`config.mk`:
```
export PLATFORM = ihp-sg13g2
export DESIGN_NAME = lfsr_rng
export DESIGN_NICKNAME = d
export VERILOG_FILES = /design/src/rtl/lfsr_rng.sv
export SDC_FILE = /design/constraint.sdc
export NUM_CORES = 1
export LEC_CHECK = 0
export BUFFER_PORTS_ARGS = -buffer_cell sg13g2_buf_2
export CORE_ASPECT_RATIO = 1.5
export CORE_MARGIN = 22
export CORE_UTILIZATION = 43
export DETAILED_ROUTE_END_ITERATION = 8
export GPL_ROUTABILITY_DRIVEN = 0
export PLACE_DENSITY = 0.67
export SYNTH_ARGS = -nofsm -noshare
export SYNTH_HDL_FRONTEND = slang
export SYNTH_SLANG_ARGS = --single-unit
```
`constraint.sdc`:
```
create_clock -name in_clk -period 1.7 [get_ports in_clk]
set_input_delay 0.425 -clock in_clk [delete_from_list [all_inputs] [get_ports in_clk]]
set_output_delay 0.425 -clock in_clk [all_outputs]
set_load 0.1 [all_outputs]
```
`src/rtl/lfsr_rng.sv`:
```
// Parametrised Fibonacci LFSR random-number generator.
// Seed load, free-run stirring, req/valid draws with rejection sampling.
module lfsr_rng #(
    parameter int               WIDTH        = 16,
    parameter int               OUT_W        = 8,
    parameter int               STEPS        = 8,
    parameter int               MAX_RETRY    = 3,
    parameter logic [WIDTH-1:0] DEFAULT_SEED = WIDTH'(1)
) (
    input  logic             in_clk,
    input  logic             in_rst,
    input  logic [WIDTH-1:0] in_taps,
    input  logic [WIDTH-1:0] in_seed,
    input  logic             in_seed_load,
    input  logic             in_enable,
    input  logic             in_req,
    input  logic [OUT_W-1:0] in_limit,
    output logic [OUT_W-1:0] out_value,
    output logic             out_valid,
    output logic             out_busy,
    output logic             out_fallback,
    output logic             out_lockup
);

    localparam int CNT_W = $clog2(STEPS + 1);
    localparam int RTY_W = (MAX_RETRY > 0) ? $clog2(MAX_RETRY + 1) : 1;

    typedef enum logic [1:0] {
        ST_IDLE,
        ST_DRAW,
        ST_CHECK
    } fsm_e;

    fsm_e             fsm_q, fsm_d;
    logic [WIDTH-1:0] lfsr_q, lfsr_d;
    logic [CNT_W-1:0] cnt_q, cnt_d;
    logic [RTY_W-1:0] retry_q, retry_d;
    logic [OUT_W-1:0] value_q, value_d;
    logic             valid_q, valid_d;
    logic             fallback_q, fallback_d;
    logic             lockup_q, lockup_d;

    logic             fb;
    logic [WIDTH-1:0] shifted;
    logic [OUT_W-1:0] cand;
    logic             cand_ok;
    logic             unused_tap_msb;

    // The top tap bit has no state bit above it to select.
    assign unused_tap_msb = in_taps[WIDTH-1];

    // Feedback: bit 0 always, plus each state bit j selected by tap WIDTH-1-j.
    always_comb begin
        fb = lfsr_q[0];
        for (int j = 1; j < WIDTH; j++) begin
            fb = fb ^ (in_taps[WIDTH-1-j] & lfsr_q[j]);
        end
        shifted = {fb, lfsr_q[WIDTH-1:1]};
        cand    = lfsr_q[OUT_W-1:0];
        cand_ok = (in_limit == '0) || (cand < in_limit);
    end

    // Next-state: seed load beats lockup recovery beats the draw FSM.
    always_comb begin
        fsm_d      = fsm_q;
        lfsr_d     = lfsr_q;
        cnt_d      = cnt_q;
        retry_d    = retry_q;
        value_d    = value_q;
        fallback_d = fallback_q;
        valid_d    = 1'b0;
        lockup_d   = 1'b0;
        if (in_seed_load) begin
            lfsr_d = in_seed;
            fsm_d  = ST_IDLE;
        end else if (lfsr_q == '0) begin
            lfsr_d   = DEFAULT_SEED;
            lockup_d = 1'b1;
        end else begin
            unique case (fsm_q)
                ST_IDLE: begin
                    if (in_req) begin
                        fsm_d   = ST_DRAW;
                        cnt_d   = CNT_W'(STEPS);
                        retry_d = '0;
                    end else if (in_enable) begin
                        lfsr_d = shifted;
                    end
                end
                ST_DRAW: begin
                    lfsr_d = shifted;
                    cnt_d  = cnt_q - CNT_W'(1);
                    if (cnt_q == CNT_W'(1)) begin
                        fsm_d = ST_CHECK;
                    end
                end
                ST_CHECK: begin
                    if (cand_ok) begin
                        value_d    = cand;
                        fallback_d = 1'b0;
                        valid_d    = 1'b1;
                        fsm_d      = ST_IDLE;
                    end else if (retry_q == RTY_W'(MAX_RETRY)) begin
                        value_d    = '0;
                        fallback_d = 1'b1;
                        valid_d    = 1'b1;
                        fsm_d      = ST_IDLE;
                    end else begin
                        retry_d = retry_q + RTY_W'(1);
                        cnt_d   = CNT_W'(STEPS);
                        fsm_d   = ST_DRAW;
                    end
                end
                default: begin
                    fsm_d = ST_IDLE;
                end
            endcase
        end
    end

    // State registers with asynchronous reset.
    always_ff @(posedge in_clk or posedge in_rst) begin
        if (in_rst) begin
            fsm_q      <= ST_IDLE;
            lfsr_q     <= DEFAULT_SEED;
            cnt_q      <= '0;
            retry_q    <= '0;
            value_q    <= '0;
            valid_q    <= 1'b0;
            fallback_q <= 1'b0;
            lockup_q   <= 1'b0;
        end else begin
            fsm_q      <= fsm_d;
            lfsr_q     <= lfsr_d;
            cnt_q      <= cnt_d;
            retry_q    <= retry_d;
            value_q    <= value_d;
            valid_q    <= valid_d;
            fallback_q <= fallback_d;
            lockup_q   <= lockup_d;
        end
    end

    assign out_value    = value_q;
    assign out_valid    = valid_q;
    assign out_busy     = (fsm_q != ST_IDLE);
    assign out_fallback = fallback_q;
    assign out_lockup   = lockup_q;

endmodule

```
`ihp-sg13g2_excerpts/config.mk`:
```
# From ihp-sg13g2/config.mk (excerpt)
# A value set with ?= is a default, which the design's own settings replace.
export DONT_USE_CELLS += \
sg13g2_lgcp_1 \
sg13g2_sighold \
sg13g2_slgcp_1 \
sg13g2_dfrbp_2
export CORE_MARGIN ?= 17.5
export PLACE_DENSITY ?= 0.65
export MIN_ROUTING_LAYER    ?= Metal2
export MAX_ROUTING_LAYER    ?= Metal5
```
`ihp-sg13g2_excerpts/tech.lef`:
```
# From ihp-sg13g2/lef/sg13g2_tech.lef (excerpt)
LAYER Metal1
  TYPE ROUTING ;
  DIRECTION HORIZONTAL ;
  PITCH 0.42 ;
  WIDTH 0.16 ;
END Metal1
LAYER Metal2
  TYPE ROUTING ;
  DIRECTION VERTICAL ;
  PITCH 0.48 ;
  WIDTH 0.20 ;
END Metal2
LAYER Metal3
  TYPE ROUTING ;
  DIRECTION HORIZONTAL ;
  PITCH 0.42 ;
  WIDTH 0.20 ;
END Metal3
LAYER Metal4
  TYPE ROUTING ;
  DIRECTION VERTICAL ;
  PITCH 0.48 ;
  WIDTH 0.20 ;
END Metal4
LAYER Metal5
  TYPE ROUTING ;
  DIRECTION HORIZONTAL ;
  PITCH 0.42 ;
  WIDTH 0.20 ;
END Metal5
# From ihp-sg13g2/lef/sg13g2_stdcell.lef (excerpt)
SITE CoreSite
  CLASS CORE ;
  SIZE 0.48 BY 3.78 ;
END CoreSite
```
`ihp-sg13g2_excerpts/setRC.tcl`:
```
# From ihp-sg13g2/setRC.tcl (excerpt)
# kohm/um and pF/um, for estimates until the routed wires are extracted.
set_layer_rc -layer Metal2 -resistance 2.53519E-03 -capacitance 1.69121E-04
set_layer_rc -layer Metal3 -resistance 1.54329E-03 -capacitance 1.82832E-04
set_layer_rc -layer Metal4 -resistance 6.31424E-04 -capacitance 1.66454E-04
set_layer_rc -layer Metal5 -resistance 6.84051E-04 -capacitance 8.57431E-05
set_wire_rc -signal -resistance 2.07259E-03 -capacitance 1.73072E-04
set_wire_rc -clock -resistance 2.48603E-03 -capacitance 1.44812E-04
```
`ihp-sg13g2_excerpts/cells.lib`:
```
/* An excerpt, not the whole library; the values are those that the flow read. Cells: for some kinds
   of gate, the type with the most instances after synthesis (run 1). Some cells of the worst setup
   path after layout (run 1) are included. Some of that path's arcs have their delay table, in full.
   Where several tables fit an arc's edges, the slowest sets its delay; tables that set no delay on
   this path are left out. The other tables are samples, cut to their first index points. Everything
   else is left out. */
/* ihp-sg13g2/lib/sg13g2_stdcell_typ_1p20V_25C.lib */
library (sg13g2_stdcell_typ_1p20V_25C) {
  delay_model : table_lookup;
  capacitive_load_unit (1,pf);
  leakage_power_unit : "1pW";
  time_unit : "1ns";
  voltage_unit : "1V";
  input_threshold_pct_fall : 50;
  input_threshold_pct_rise : 50;
  nom_temperature : 25;
  nom_voltage : 1.2;
  output_threshold_pct_fall : 50;
  output_threshold_pct_rise : 50;
  slew_lower_threshold_pct_fall : 20;
  slew_lower_threshold_pct_rise : 20;
  slew_upper_threshold_pct_fall : 80;
  slew_upper_threshold_pct_rise : 80;
  operating_conditions (sg13g2_stdcell_typ_1p20V_25C) {
    process : 1;
    temperature : 25;
    voltage : 1.2;
  }
  lu_table_template (TIMING_DELAY_7x7ds1) {
    variable_1 : input_net_transition;
    variable_2 : total_output_net_capacitance;
  }
  power_lut_template (passive_POWER_7x1ds1) {
    variable_1 : input_transition_time;
  }
  cell (sg13g2_a21oi_1) {
    area : 9.072;
    cell_leakage_power : 114.477;
    pin (Y) {
      direction : "output";
      function : "!((A1*A2)+B1)";
      max_capacitance : 0.3;
      timing () {
        related_pin : "B1";
        timing_sense : negative_unate;
        timing_type : combinational;
        when : "(A1 * !A2)";
        cell_rise (TIMING_DELAY_7x7ds1) {
          index_1 ("0.0186, 0.0966, 0.174, 0.3294, 0.6408, 1.263, 2.5074");
          index_2 ("0.001, 0.0234, 0.039, 0.0648, 0.108, 0.18, 0.3");
          values ( \
            "0.0442518, 0.177882, 0.26846, 0.41776, 0.667508, 1.08338, 1.7764", \
            "0.0714742, 0.213119, 0.303945, 0.453705, 0.703854, 1.11994, 1.81422", \
            "0.0880628, 0.246723, 0.338496, 0.488213, 0.738568, 1.15557, 1.84807", \
            "0.110441, 0.306734, 0.407092, 0.56081, 0.811394, 1.22783, 1.92065", \
            "0.141166, 0.397947, 0.520893, 0.695059, 0.958079, 1.3774, 2.0701", \
            "0.181362, 0.523613, 0.681658, 0.900786, 1.2082, 1.66193, 2.36418", \
            "0.233712, 0.687653, 0.901985, 1.1898, 1.58521, 2.13159, 2.91669" \
          );
        }
      }
    }
    pin (A1) {
      direction : "input";
      capacitance : 0.00301392;
    }
    pin (A2) {
      direction : "input";
      capacitance : 0.00304949;
    }
    pin (B1) {
      direction : "input";
      capacitance : 0.00287829;
    }
  }
  cell (sg13g2_buf_1) {
    area : 7.2576;
    pin (X) {
      direction : "output";
      function : "A";
      max_capacitance : 0.3;
      timing () {
        related_pin : "A";
        timing_sense : positive_unate;
        timing_type : combinational;
        cell_rise (TIMING_DELAY_7x7ds1) {
          index_1 ("0.0186, 0.0966, 0.174, 0.3294, 0.6408, 1.263, 2.5074");
          index_2 ("0.001, 0.0234, 0.039, 0.0648, 0.108, 0.18, 0.3");
          values ( \
            "0.0497009, 0.115315, 0.158891, 0.230819, 0.350969, 0.551218, 0.884669", \
            "0.0829743, 0.149228, 0.192875, 0.26469, 0.385024, 0.585176, 0.91895", \
            "0.103788, 0.170779, 0.214343, 0.286279, 0.406452, 0.606907, 0.940268", \
            "0.132908, 0.202704, 0.246186, 0.317797, 0.437829, 0.63809, 0.971759", \
            "0.172056, 0.249008, 0.292117, 0.363637, 0.483223, 0.683356, 1.01661", \
            "0.224761, 0.315172, 0.358203, 0.429152, 0.5489, 0.747993, 1.08054", \
            "0.295565, 0.406667, 0.45348, 0.525325, 0.64542, 0.845755, 1.1786" \
          );
        }
      }
    }
    pin (A) {
      direction : "input";
      capacitance : 0.00226339;
    }
  }
  cell (sg13g2_dfrbpq_1) {
    area : 48.9888;
    cell_leakage_power : 510.516;
    pin (Q) {
      direction : "output";
      function : "IQ";
      max_capacitance : 0.3;
    }
    pin (CLK) {
      direction : "input";
      capacitance : 0.00276968;
      internal_power () {
        rise_power (passive_POWER_7x1ds1) {
          index_1 ("0.0186, 0.0966");
          values ( \
            "0.0110468, 0.0106605" \
          );
        }
      }
    }
    pin (D) {
      direction : "input";
      capacitance : 0.00141962;
    }
    pin (RESET_B) {
      direction : "input";
      capacitance : 0.00508666;
    }
    ff (IQ,IQN) {
      clear : "RESET_B'";
      clocked_on : "CLK";
      next_state : "D";
    }
  }
  cell (sg13g2_inv_1) {
    area : 5.4432;
    cell_leakage_power : 63.0032;
    pin (Y) {
      direction : "output";
      function : "!(A)";
      max_capacitance : 0.3;
    }
    pin (A) {
      direction : "input";
      capacitance : 0.00286745;
    }
  }
  cell (sg13g2_nand2_1) {
    area : 7.2576;
    cell_leakage_power : 81.2456;
    pin (Y) {
      direction : "output";
      function : "!(A*B)";
      max_capacitance : 0.3;
    }
    pin (A) {
      direction : "input";
      capacitance : 0.00288593;
    }
    pin (B) {
      direction : "input";
      capacitance : 0.00297812;
    }
  }
  cell (sg13g2_o21ai_1) {
    area : 9.072;
    cell_leakage_power : 126.64;
    pin (Y) {
      direction : "output";
      function : "!((A1+A2)*B1)";
      max_capacitance : 0.3;
    }
    pin (A1) {
      direction : "input";
      capacitance : 0.00337155;
    }
    pin (A2) {
      direction : "input";
      capacitance : 0.0033406;
    }
    pin (B1) {
      direction : "input";
      capacitance : 0.00320963;
    }
  }
}
```
## Yosys cells after proc, flatten, opt, wreduce, memory -nomap -nowiden

Index checks and enable logic that the tools add are counted.

- Flip-flop bits (word level): 35
- Bits of input ports: 45
- Output and inout port bits: 12
- Word-level logic and storage cells: 100

- Add/sub/neg operators: 2
- $lt $le $gt $ge: 1
- Equal/unequal tests: 12
- Multiplexer cells: 31
- Bitwise operators: 32
- Reduce and logical (&&, ||, !) cells: 14

Operators by type and width:

| cell | number |
|---|---|
| $mux W16 | 4 |
| $pmux W16 S2 | 1 |
| $logic_not A16 Y1 | 1 |
| $mux W8 | 2 |
| $and A1 B1 Y1 | 15 |
| $xor A1 B1 Y1 | 15 |
| $mux W2 | 7 |
| $mux W4 | 3 |
| $pmux W4 S3 | 1 |
| $reduce_and A6 Y1 | 2 |
| $mux W1 | 11 |
| $logic_not A8 Y1 | 1 |
| $lt A8 B8 Y1 | 1 |
| $ne A2 B2 Y1 const B | 4 |
| $ne A4 B4 Y1 const B | 2 |
| $ne A3 B3 Y1 const B | 2 |
| $pmux W2 S3 | 1 |
| $reduce_and A3 Y1 | 2 |
| $reduce_bool A2 Y1 | 3 |
| $eq A2 B2 Y1 const B | 2 |
| $eq A4 B1 Y1 const B | 1 |
| $pmux W2 S2 | 1 |
| $reduce_and A4 Y1 | 1 |
| $reduce_bool A4 Y1 | 1 |
| 7 further kinds | 8 |

## Longest topological paths before layout

Gate-level depths: netlist (run 1).

- Depth in word-level cells: 21
- Depth in mapped cells: 8
- Depth with buffers taken out: 7

## Worst setup path before layout (run 1)

No wires, ideal clock.

- Path type: in2reg
- Start point: in in_limit[6]
- End point: reg retry_q[0]
- Library setup time: 144 ps
- Arrival: 1,227 ps
- Data required time: 1,556 ps
- Slack: 330 ps
- Stages on the path: 8
- Path buffers: 1
- Cell sequence: nand2b_1 > nand4_1 > a221oi_1 > a221oi_1 > a21o_2 > buf_8 > o21ai_1 > a22oi_1

- Word-level cells in the longest chain between the ends: 4
- Elaborated cells between the ends (all ways): 5
- Classes of those cells: order compare: 1; eq/ne: 1; reduce/logical: 3

RTL lines:

| item | RTL line | source |
|---|---|---|
| from (decl) | 17 | `input logic [OUT_W-1:0] in_limit,` |
| $lt A8 B8 Y1 / $logic_not A8 Y1 (equally long branches) | 60 | `cand_ok = (in_limit == '0) \|\| (cand < in_limit);` |
| $logic_or A1 B1 Y1 * | 60 |  |
| $ne A2 B2 Y1 (no line) * | - |  |
| $reduce_and A6 Y1 (no line) * | - |  |
| to (signal assigned) | 136 | `retry_q <= retry_d;` |
| to (decl) | 37 | `logic [RTY_W-1:0] retry_q, retry_d;` |

Every way passes the cells marked *; elsewhere a longest branch is shown, timed or not.
A chain may end at the register's enable or synchronous reset.

## Final worst setup path (run 1)

- Start point: reg lfsr_q[5]
- End point: reg lfsr_q[10]

- Word-level cells in the longest chain between the ends: 3
- Elaborated cells between the ends (all ways): 7
- Classes of those cells: eq/ne: 2; mux: 2; reduce/logical: 3

RTL lines:

| item | RTL line | source |
|---|---|---|
| from (decl) | 35 | `logic [WIDTH-1:0] lfsr_q, lfsr_d;` |
| from (signal assigned) | 134 | `lfsr_q <= lfsr_d;` |
| $logic_not A16 Y1 * | 76 | `end else if (lfsr_q == '0) begin` |
| $ne A4 B4 Y1 (no line) (tied with other cells) | - |  |
| $reduce_and A3 Y1 (no line) / $mux W16 (equally long branches) | - |  |

Marked as above.

## The excerpt's cells in the synthesized netlist (run 1)

Cells by type:

| cell type | number | area of all instances (um2) |
|---|---|---|
| dfrbpq_1 | 35 | 1,714.6 |
| a21oi_1 | 29 | 263.1 |
| nand2_1 | 29 | 210.5 |
| o21ai_1 | 25 | 226.8 |
| inv_1 | 23 | 125.2 |
| buf_1 | 6 | 43.5 |
| types not in the excerpt (25) | 108 | 1,181.0 |
| all cells | 255 | 3,764.7 |

## Slew, load and delay along the final worst setup path (run 1)

With extracted wires. A load is pins plus wire; the timer also models wire resistance, so a delay can differ from the table's value at that load.

- Path type: reg2reg
- Clock arrival at the launching flip-flop: 0.2318 ns

Arcs:

| cell type | timing arc | transitions | wire delay to the input (ns) | input slew (ns) | fanout | load capacitance (pF) | arc delay (ns) |
|---|---|---|---|---|---|---|---|
| dfrbpq_1 | CLK->Q | rise->fall | 0.0000 | 0.0398 | 7 | 0.0402 | 0.2563 |
| nor4_1 | C->Y | fall->rise | 0.0010 | 0.1283 | 1 | 0.0046 | 0.1719 |
| nand3_1 | A->Y | rise->fall | 0.0000 | 0.1489 | 3 | 0.0163 | 0.1898 |
| nor2_2 | B->Y | fall->rise | 0.0002 | 0.1685 | 6 | 0.0265 | 0.1696 |
| nor2_2 | B->Y | rise->fall | 0.0003 | 0.1426 | 5 | 0.0191 | 0.0912 |
| nand2_1 | A->Y | fall->rise | 0.0001 | 0.0640 | 4 | 0.0234 | 0.1115 |
| buf_8 | A->X | rise->rise | 0.0002 | 0.1115 | 8 | 0.0370 | 0.1125 |
| buf_1 | A->X | rise->rise | 0.0009 | 0.0347 | 6 | 0.0226 | 0.1198 |
| nor2_1 | B->Y | rise->fall | 0.0002 | 0.0989 | 1 | 0.0035 | 0.0520 |
| a21oi_1 | B1->Y | fall->rise | 0.0000 | 0.0333 | 1 | 0.0021 | 0.0560 |

- Arrival: 1.5654 ns
- Data required time: 1.8094 ns
- Slack: 0.2440 ns

==> results of run 1 <==
## layer usage
layer   vias to the layer above  part of all wire  GRT usage
Metal4                        0             0.011          0
Metal3                       28              0.43     0.0917
Metal1                     1048                 -          -
Metal5                        -                 0          0
Metal2                      830              0.56      0.159
## synth_stat cells, drive strengths merged
master   n  area (um^2)
a22oi    5         54.2
buf     10          114
a21oi   31          292
nand4    2         21.8
xor2     4         58.1
or3      1         12.7
or2      1         9.07
nand3b   2         25.4
xnor2   11          160
inv     23          125
nand2b   8         72.6
a221oi   4         58.1
nor4     7         76.2
nor3     2         18.1
mux2     4         74.4
a21o     2         27.2
nand2   29          210
o21ai   25          227
and2     1         9.07
nor2b   15          140
nor2    23          174
nand3   10         90.7
dfrbpq  35         1710
## cells by family (layout without fill, tap and decap cells)
kind of cell,after synthesis,in the layout,share of synthesized area
buffers and inverters,33,113,0.0636
and+or+nand+nor,101,101,0.228
DFF,35,35,0.455
xor gates and xnor gates,15,15,0.0578
AOI/OAI and AO/OA,67,67,0.175
muxes,4,4,0.0198
## power by group
| part | total (mW) | switching, mW | internal, mW |
|---|---|---|---|
| clock network | 0.399 | 0.197 | 0.202 |
| logic | 0.734 | 0.409 | 0.325 |
| registers | 1.47 | 0.125 | 1.34 |
| total | 2.60 | 0.731 | 1.87 |
## per-stage QoR
| stage | area (um^2) | util | hold WS, ns | power (mW) | worst slack, ns |
|---|---|---|---|---|---|
| finish | 4480 | 0.518 | 0.285 | 2.60 | 0.244 |
| global route | 4480 | 0.518 | 0.315 | 2.74 | 0.0807 |
| CTS | 4480 | 0.518 | 0.287 | 2.62 | 0.244 |
| detailed placement | 4320 | 0.500 | 0.275 | 2.21 | 0.108 |
| global placement | 4320 | 0.500 | 0.275 | 2.19 | 0.121 |
| floorplan | 3760 | - | 0.285 | 2.03 | 0.330 |
## sequential cells by signal (all words and copies together) (netlist names)
register / flops
cnt_q: 4
fsm_q: 2
lfsr_q: 16
out_fallback: 1
out_lockup: 1
out_valid: 1
out_value: 8
retry_q: 2
## area by class of cell
class,instances,area [um^2],area share
clock inverter,5,27.2,0.00607
sequential,35,1710,0.383
multi-input combinational,187,1810,0.404
timing repair buffer,76,673,0.150
clock buffer,9,131,0.0291
inverter,23,125,0.0279
## critical path: cells and delay by family, from the launching register on
family                 cells  cell delay [ns]
flip-flops                 1             0.26
buffers and inverters      2             0.23
AO/OA/AOI/OAI              1             0.06
AND/OR/NAND/NOR            6             0.78
## final timing paths
path / from / end / cells past startpoint
worst min-delay path: out_fallback / out_fallback / 2
worst min register to register: out_fallback / out_fallback / 2
worst max-delay path: lfsr_q[5] / lfsr_q[10] / 9
max in group asynchronous: in_rst / out_value[2] / 4
min in group asynchronous: in_rst / cnt_q[0] / 2
worst max register to register: lfsr_q[5] / lfsr_q[10] / 9
==> qor.txt, run 1 <==
Lkg Pwr: 279 nW
Worst-path cell chain: nor4_1, nand3_1, nor2_2, nor2_2, nand2_1, buf_8, buf_1, nor2_1, a21oi_1
First DRT Iteration DRCs: 87
Final setup skew: 0.00884 ns
Data arrival, critical path: 1.57 ns
Layout overhead on the synthesized area: 19.0%
DR pass1 iterations: 4
Metal4 routed wirelength: 90 um
Largest net degree at the start of global routing: 9
Layout cell share with drive strength beyond 1: 0.224
Max-Slew Margin vs Limit: 0.847
# setup viols final: 0
Area of the die: 19100 um^2
Most common cell after layout, fill and taps aside: sg13g2_buf_2
Number of antenna violations at the first check in global routing: 0
Metal2 wire length: 4540 um
Achievable frequency: 687 MHz
Count of input and output buffers: 55
Total Routing Usage GR: 0.0609
Detailed-routed wire length on Metal3: 3440 um
Post-CTS setup buffer count: 0
Final number of hold-violating endpoints: 0
Power per cell area: 581 nW/um^2
Crit share post-route: 0.856
Clock tree root driver cell: sg13g2_buf_4
Setup crit end kind: register
Via density: 5.69
Top Ports: 57
Count of clock tree sinks: 35
Register area share after synthesis: 0.455
Number of non-filler instances in the completed layout: 335
Unrepaired setup endpoints after global routing: false
Count of cell types in the netlist: 31
Detailed placer's ending HPWL: 6470 um
Height of the die: 159 um
CTS tree: built
Worst Path Required: 1.81 ns
Combined area of all synthesized cells: 3760 um^2
WS Path Type: reg2reg
Transition time at the pin with the least slew margin: 0.383 ns
Antenna violation net count after detailed routing: 0
Max-fanout violation count: 0
Peak supply drop: 0.00505 V
CTS Hold Buffers Added: 0
Remaining DRCs: 0
Wire length of the first global-routing pass: 12300 um
Antenna diode count: 0
Number of nets produced by synthesis: 300
FP Rows: 30
Insertion delay of the later-clocked pin in the worst-skew pair: 0.24 ns
Max-cap violation count: 0
Clock-pin slew on the worst setup and hold paths: 0.04 ns
Overflow left after global routing: 0
Total number of nets in the final design: 377
Total count of max-transition violations in the final report: 0
Mapped Avg Cell Area: 14.8 um^2
Via count of the first global-routing pass: 1921
Critical Path Start Type: register
Final min period: 1.46 ns
Hold Crit Class: reg2reg
Commonest cells after routing, fill and taps aside: sg13g2_buf_2 (58), sg13g2_dfrbpq_1 (35), sg13g2_nand2_1 (29), sg13g2_a21oi_1 (29), sg13g2_inv_1 (28)
Total number of tap cells: 0
Most repeated library cell on the critical path: sg13g2_nor2_2
Critical-path top delay cell: sg13g2_dfrbpq_1
Average wire per standard cell: 24.1 um
Delay of the slowest cell on the worst path: 0.26 ns
Die boundary width: 120 um
Outcome: complete, no violations
Starting density of the core: 0.435
Total of flip-flops plus latches after synthesis: 35
Setup tns final: 0 ns
Std-Cell Core Area: 8650 um^2
Number of placed instances with taps included: 321
Total Wirelength: 8070 um
Clock buffer count from CTS: 9
Routed via count: 1906
Number of resized instances in the post-cts repair step: 0
Gate Count Post-Synth: 255
Register-to-Register Setup Slack: 0.24 ns
Crit path max fanout: 8
Synth warnings: 1
Number of H-tree branching levels: 3
Maximum clock path buffer count: 2
Layout filler cell count: 525
No activity file was read; power rests on OpenSTA's default activity.
==> inputs of run 2 (changes only) <==
--- a/config.mk
+++ b/config.mk
@@ -7,10 +7,9 @@
 export LEC_CHECK = 0
 export BUFFER_PORTS_ARGS = -buffer_cell sg13g2_buf_2
 export CORE_ASPECT_RATIO = 1.5
-export CORE_MARGIN = 22
+export CORE_MARGIN = 35
 export CORE_UTILIZATION = 43
 export DETAILED_ROUTE_END_ITERATION = 8
-export GPL_ROUTABILITY_DRIVEN = 0
 export PLACE_DENSITY = 0.67
 export SYNTH_ARGS = -nofsm -noshare
 export SYNTH_HDL_FRONTEND = slang
==> constraint.sdc (replaced) <==
create_clock -name in_clk -period 1.41 [get_ports in_clk]
set_input_delay 0.3525 -clock in_clk [delete_from_list [all_inputs] [get_ports in_clk]]
set_output_delay 0.3525 -clock in_clk [all_outputs]
set_load 0.1 [all_outputs]
==> qor.txt, run 2 (synthesis gave the netlist of run 1 again) <==
Outcome: complete, no violations
Count of input and output buffers: 55 (unchanged)
Register-to-Register Setup Slack: 0.10 ns (-0.14 ns)
Most common cell after layout, fill and taps aside: sg13g2_buf_2
Starting density of the core: 0.450 (+0.0150)
Via density: 5.46 (-4.1%)
Clock buffer count from CTS: 9 (unchanged)
Worst hold slack: 0.286 ns (+0.000780 ns)
Final number of hold-violating endpoints: 0 (unchanged)
Max-fanout violation count: 0 (unchanged)
Height of the die: 185 um (+16%)
Max-Slew Margin vs Limit: 0.853 (+0.00587)
Die boundary width: 146 um (+22%)
Max-cap violation count: 0 (unchanged)
Unrepaired setup endpoints after global routing: true
Largest net degree at the start of global routing: 9 (unchanged)
Critical Path Start Type: register
Number of H-tree branching levels: 3 (unchanged)
Total number of nets in the final design: 402 (+6.6%)
Detailed placer's ending HPWL: 7340 um (+13%)
Number of non-filler instances in the completed layout: 360 (+7.5%)
Overflow left after global routing: 0 (unchanged)
Total number of tap cells: 0 (unchanged)
Total count of max-transition violations in the final report: 0 (unchanged)
CTS Hold Buffers Added: 0 (unchanged)
Power per cell area: 678 nW/um^2 (+17%)
Std-Cell Core Area: 8370 um^2 (-3.3%)
Crit share post-route: 0.927 (+0.0709)
Total Routing Usage GR: 0.0449 (-0.0160)
Count of cells along the worst hold path: 2 (unchanged)
DR pass1 iterations: 4 (unchanged)
Max FFs per register: 16 (unchanged)
Final min period: 1.31 ns (-0.148 ns)
Via count of the first global-routing pass: 1965 (+2.3%)
Worst-case hold path end point: out_fallback
Top Ports: 57 (unchanged)
Final setup skew: 0.00475 ns (-0.00409 ns)
Capture point of the worst reg-to-reg path: retry_q[0]
# setup viols final: 0 (unchanged)
Worst reg2reg startpoint: lfsr_q[4]
Insertion delay of the later-clocked pin in the worst-skew pair: 0.22 ns (-0.02 ns)
Most repeated library cell on the critical path: sg13g2_a221oi_1
Antenna violation net count after detailed routing: 0 (unchanged)
Worst-case reg-to-reg path depth: 8 (-1)
Post-layout utilization of the core: 0.565 (+0.0474)
Lkg Pwr: 248 nW (-11%)
Average wire per standard cell: 24.5 um (+1.8%)
FP Rows: 29 (-3.3%)
Layout overhead on the synthesized area: 25.6%
Peak supply drop: 0.00468 V (-7.2%)
Largest reg by FF count: lfsr_q
Layout filler cell count: 495 (-5.7%)
Data arrival, critical path: 1.38 ns (-0.19 ns)
Layout cell share with drive strength beyond 1: 0.233 (+0.00945)
Clock tree root driver cell: sg13g2_buf_4
Worst-path cell chain: nand2b_1, nand4_1, a221oi_1, a221oi_1, a21o_2, buf_1, o21ai_1, a22oi_1
Remaining DRCs: 0 (unchanged)
Antenna diode count: 0 (unchanged)
Clock-pin slew on the worst setup and hold paths: 0.04 ns (about the same)
Number of antenna violations at the first check in global routing: 0 (unchanged)
Maximum clock path buffer count: 2 (unchanged)
Area of the die: 27000 um^2 (+42%)
Wire length of the first global-routing pass: 13200 um (+7.5%)
RePlAce Congestion: 0.534
Routed via count: 1964 (+3.0%)
Crit path max fanout: 6 (-2)
Worst Path Required: 1.49 ns (-0.32 ns)
Worst hold start: out_fallback
First DRT Iteration DRCs: 97 (+11%)
Delay of the slowest cell on the worst path: 0.22 ns (-0.04 ns)
Setup crit end kind: register
Transition time at the pin with the least slew margin: 0.368 ns (-0.0147 ns)
WS Path Type: reg2reg
Hold Crit Class: reg2reg
Total Wirelength: 8830 um (+9.4%)
Count of clock tree sinks: 35 (unchanged)
Number of placed instances with taps included: 341 (+6.2%)
CTS tree: built
Achievable frequency: 765 MHz (+11%)
Commonest cells after routing, fill and taps aside: sg13g2_buf_2 (59), sg13g2_buf_1 (37), sg13g2_dfrbpq_1 (31)
Critical-path top delay cell: sg13g2_dfrbpq_1
Post-layout total power: 3.20 mW (+23%)
## run 2: worst max-delay path by stage
stage	from	end	slack [ns]
2_1_floorplan	in_limit[6]	retry_q[0]	0.11
3_3_place_gp	in_limit[6]	cnt_q[2]	-0.05
3_5_place_dp	in_limit[6]	cnt_q[0]	-0.07
4_1_cts	lfsr_q[6]	cnt_q[2]	0.02
5_1_grt	lfsr_q[6]	cnt_q[2]	-0.007
6_report	lfsr_q[4]	retry_q[0]	0.10
## run 2: metal layers
metal / global-route usage / wire length, um / vias to the layer above
Metal5: 0 / 0 / -
Metal4: 0 / 246 / 0
Metal3: 0.0694 / 3760 / 34
Metal2: 0.115 / 4820 / 834
Metal1: - / - / 1096
## run 2: critical path: cells and delay by family, from the launching register on
| kind | cells | cell delay [ns] |
|---|---|---|
| buf+inv | 1 | 0.09 |
| simple gates | 2 | 0.23 |
| flops | 1 | 0.22 |
| compound gates | 5 | 0.63 |
## run 2: timing repair
item	CTS	global route
endpoints found under the setup margin	0	19
setup buffers	0	5
resized for setup	0	4
## run 2: cell type report
| type | instances | area, um^2 | share of cell area |
|---|---|---|---|
| clock buffers | 9 | 131 | 0.0276 |
| clock inverters | 5 | 27.2 | 0.00576 |
| inverters | 23 | 125 | 0.0265 |
| multi-input cells | 187 | 1810 | 0.383 |
| flip-flops and latches | 35 | 1720 | 0.364 |
| repair buffers | 101 | 913 | 0.193 |
## run 2: power breakdown
group / internal [mW] / switching (mW)
clock: 0.244 / 0.225
sequential: 1.63 / 0.132
combinational: 0.441 / 0.535
## run 2: metrics by stage
step | setup WS (ns) | instance area, um^2 | TNS (ns)
floorplan | 0.112 | 3760 | 0
global placement | -0.0501 | 4530 | -0.128
detailed placement | -0.0686 | 4530 | -0.422
CTS | 0.0179 | 4680 | 0
global route | -0.00662 | 4730 | -0.0110
finish | 0.102 | 4730 | 0
==> inputs of run 3 (changes only) <==
--- a/config.mk
+++ b/config.mk
@@ -11,6 +11,7 @@
 export CORE_UTILIZATION = 43
 export DETAILED_ROUTE_END_ITERATION = 8
 export PLACE_DENSITY = 0.67
+export REMOVE_ABC_BUFFERS = 1
 export SYNTH_ARGS = -nofsm -noshare
 export SYNTH_HDL_FRONTEND = slang
 export SYNTH_SLANG_ARGS = --single-unit
==> qor.txt, run 3 (synthesis gave the netlist of run 1 again) <==
Register-to-Register Setup Slack: 0.12 ns (+0.02 ns)
Worst reg2reg startpoint: lfsr_q[4]
Worst Path Required: 1.51 ns (+0.02 ns)
Total number of tap cells: 0 (unchanged)
Most common cell after layout, fill and taps aside: sg13g2_buf_2
Area of the die: 27000 um^2 (unchanged)
Crit path max fanout: 5 (-1)
Max-fanout violation count: 0 (unchanged)
Seq pwr share: 0.551 (+0.002)
Std-Cell Core Area: 8370 um^2 (unchanged)
Detailed placer's ending HPWL: 7400 um (+0.90%)
Hold Crit Class: reg2reg
Total number of nets in the final design: 400 (-0.50%)
Clock buffer count from CTS: 9 (unchanged)
# setup viols final: 0 (unchanged)
Final setup skew: 0.00518 ns (+0.000434 ns)
Routed via count: 1968 (+0.20%)
FP Rows: 29 (unchanged)
Total count of max-transition violations in the final report: 0 (unchanged)
Power per cell area: 678 nW/um^2 (about the same)
Die boundary width: 146 um (unchanged)
Maximum clock path buffer count: 2 (unchanged)
Via density: 5.50 (+0.76%)
Wire length of the first global-routing pass: 13300 um (+0.92%)
Transition time at the pin with the least slew margin: 0.386 ns (+0.0175 ns)
RePlAce Congestion: 0.524 (-2.0%)
Clock-pin slew on the worst setup and hold paths: 0.04 ns (about the same)
Top Ports: 57 (unchanged)
Total Wirelength: 8820 um (-0.14%)
Peak supply drop: 0.00773 V (+65%)
Capture point of the worst reg-to-reg path: cnt_q[1]
Commonest cells after routing, fill and taps aside: sg13g2_buf_2 (60), sg13g2_buf_1 (34), sg13g2_dfrbpq_1 (31)
Average wire per standard cell: 24.6 um (+0.42%)
Overflow left after global routing: 0 (unchanged)
Via count of the first global-routing pass: 1978 (+0.66%)
Starting density of the core: 0.450 (unchanged)
Final min period: 1.29 ns (-0.0157 ns)
Max FFs per register: 16 (unchanged)
CTS tree: built
Number of H-tree branching levels: 3 (unchanged)
Critical Path Start Type: register
Part of the power in combinational logic: 0.299 (-0.005)
Antenna violation net count after detailed routing: 0 (unchanged)
Achievable frequency: 774 MHz (+1.2%)
Post-layout utilization of the core: 0.564 (-0.00152)
Metal4 routed wirelength: 118 um (-52%)
Outcome: complete, no violations
Largest net degree at the start of global routing: 9 (unchanged)
First DRT Iteration DRCs: 72 (-26%)
Count of clock tree sinks: 35 (unchanged)
Clock tree root driver cell: sg13g2_buf_4
Lkg Pwr: 247 nW (about the same)
Crit share post-route: 0.916 (-0.0111)
Antenna diode count: 0 (unchanged)
Detailed-routed wire length on Metal3: 3720 um (-1.1%)
Data arrival, critical path: 1.39 ns (about the same)
Unrepaired setup endpoints after global routing: false
Layout cell share with drive strength beyond 1: 0.237 (+0.00410)
Total Routing Usage GR: 0.0451 (+0.000218)
Number of antenna violations at the first check in global routing: 0 (unchanged)
Relative contribution of the clock network to total power: 0.150 (+0.004)
Largest reg by FF count: lfsr_q
Worst hold slack: 0.287 ns (+0.00168 ns)
Height of the die: 185 um (unchanged)
Metal2 wire length: 4980 um (+3.3%)
Critical Path Source: lfsr_q[4]
Critical path destination: cnt_q[1]
Layout overhead on the synthesized area: 25.3%
Final number of hold-violating endpoints: 0 (unchanged)
Max-cap violation count: 0 (unchanged)
Max-Slew Margin vs Limit: 0.846 (-0.00700)
Worst-case reg-to-reg path depth: 7 (-1)
Internal cell power: 2.31 mW (-0.19%)
DR pass1 iterations: 4 (unchanged)
Count of input and output buffers: 55 (unchanged)
Insertion delay of the later-clocked pin in the worst-skew pair: 0.23 ns (about the same)
WS Path Type: reg2reg
Net Sw Power: 0.890 mW (-0.26%)
Remaining DRCs: 0 (unchanged)
Setup crit end kind: register
Switching fraction of total power: 0.278 (about the same)
==> run 3: cell types whose count changed in the layout (fill, tap and decap cells not counted) <==
cell / change
sg13g2_buf_2: +1
sg13g2_buf_1: -3
==> run 3: critical path: stages, from the launching register on <==
cell	delay, ns
sg13g2_dfrbpq_2	0.21
sg13g2_nand2b_1	0.08
sg13g2_nand4_1	0.15
sg13g2_a221oi_1	0.12
sg13g2_a221oi_1	0.13
sg13g2_a21o_2	0.19
sg13g2_a221oi_1	0.20
sg13g2_o21ai_1	0.09
==> run 3: through the flow <==
stage | area, um^2 | std cells | setup WS [ns] | power [mW] | setup TNS, ns
floorplan | 3650 | 245 | 0.0655 | 2.40 | 0
CTS | 4660 | 354 | 0.0827 | 3.21 | 0
finish | 4720 | 358 | 0.118 | 3.20 | 0
global route | 4720 | 358 | 0.00583 | 3.37 | 0
detailed placement | 4510 | 340 | -0.0416 | 2.73 | -0.265
global placement | 4510 | 340 | -0.0401 | 2.70 | -0.171
==> run 3: cell type report <==
cell class	instances	area, um^2
inverter	23	125
timing repair buffer	99	900
fill	501	3650
multi-input combinational	187	1810
clock inverter	5	27.2
sequential	35	1720
clock buffer	9	131
==> run 3: routing by layer <==
| layer | vias up | track usage | part of all wire |
|---|---|---|---|
| Metal2 | 844 | 0.121 | 0.56 |
| Metal5 | - | 0 | 0 |
| Metal4 | 0 | 0 | 0.013 |
| Metal1 | 1100 | - | - |
| Metal3 | 24 | 0.0656 | 0.42 |
==> run 3: worst min path at each step <==
stage                 startpoint           end  slack [ns]  cells past startpoint
finish              out_fallback  out_fallback        0.29                      2
global route        in_seed_load      fsm_q[1]        0.32                      2
CTS                 out_fallback  out_fallback        0.30                      2
detailed placement  out_fallback  out_fallback        0.28                      2
global placement    out_fallback  out_fallback        0.28                      2
floorplan               cnt_q[3]      cnt_q[3]        0.29                      2
==> run 3: power groups by stage <==
stage | clock network (mW) | registers (mW) | logic [mW]
after floorplan | 0 | 1.81 | 0.592
after global placement | 0 | 1.77 | 0.931
after detailed placement | 0 | 1.78 | 0.949
after CTS | 0.494 | 1.76 | 0.954
after global routing | 0.536 | 1.80 | 1.04
final | 0.478 | 1.76 | 0.957
==> run 3: repair_timing <==
item	CTS	global route
setup buffers	0	4
setup endpoints to repair	0	16
hold buffers	0	0
resized for setup	0	4
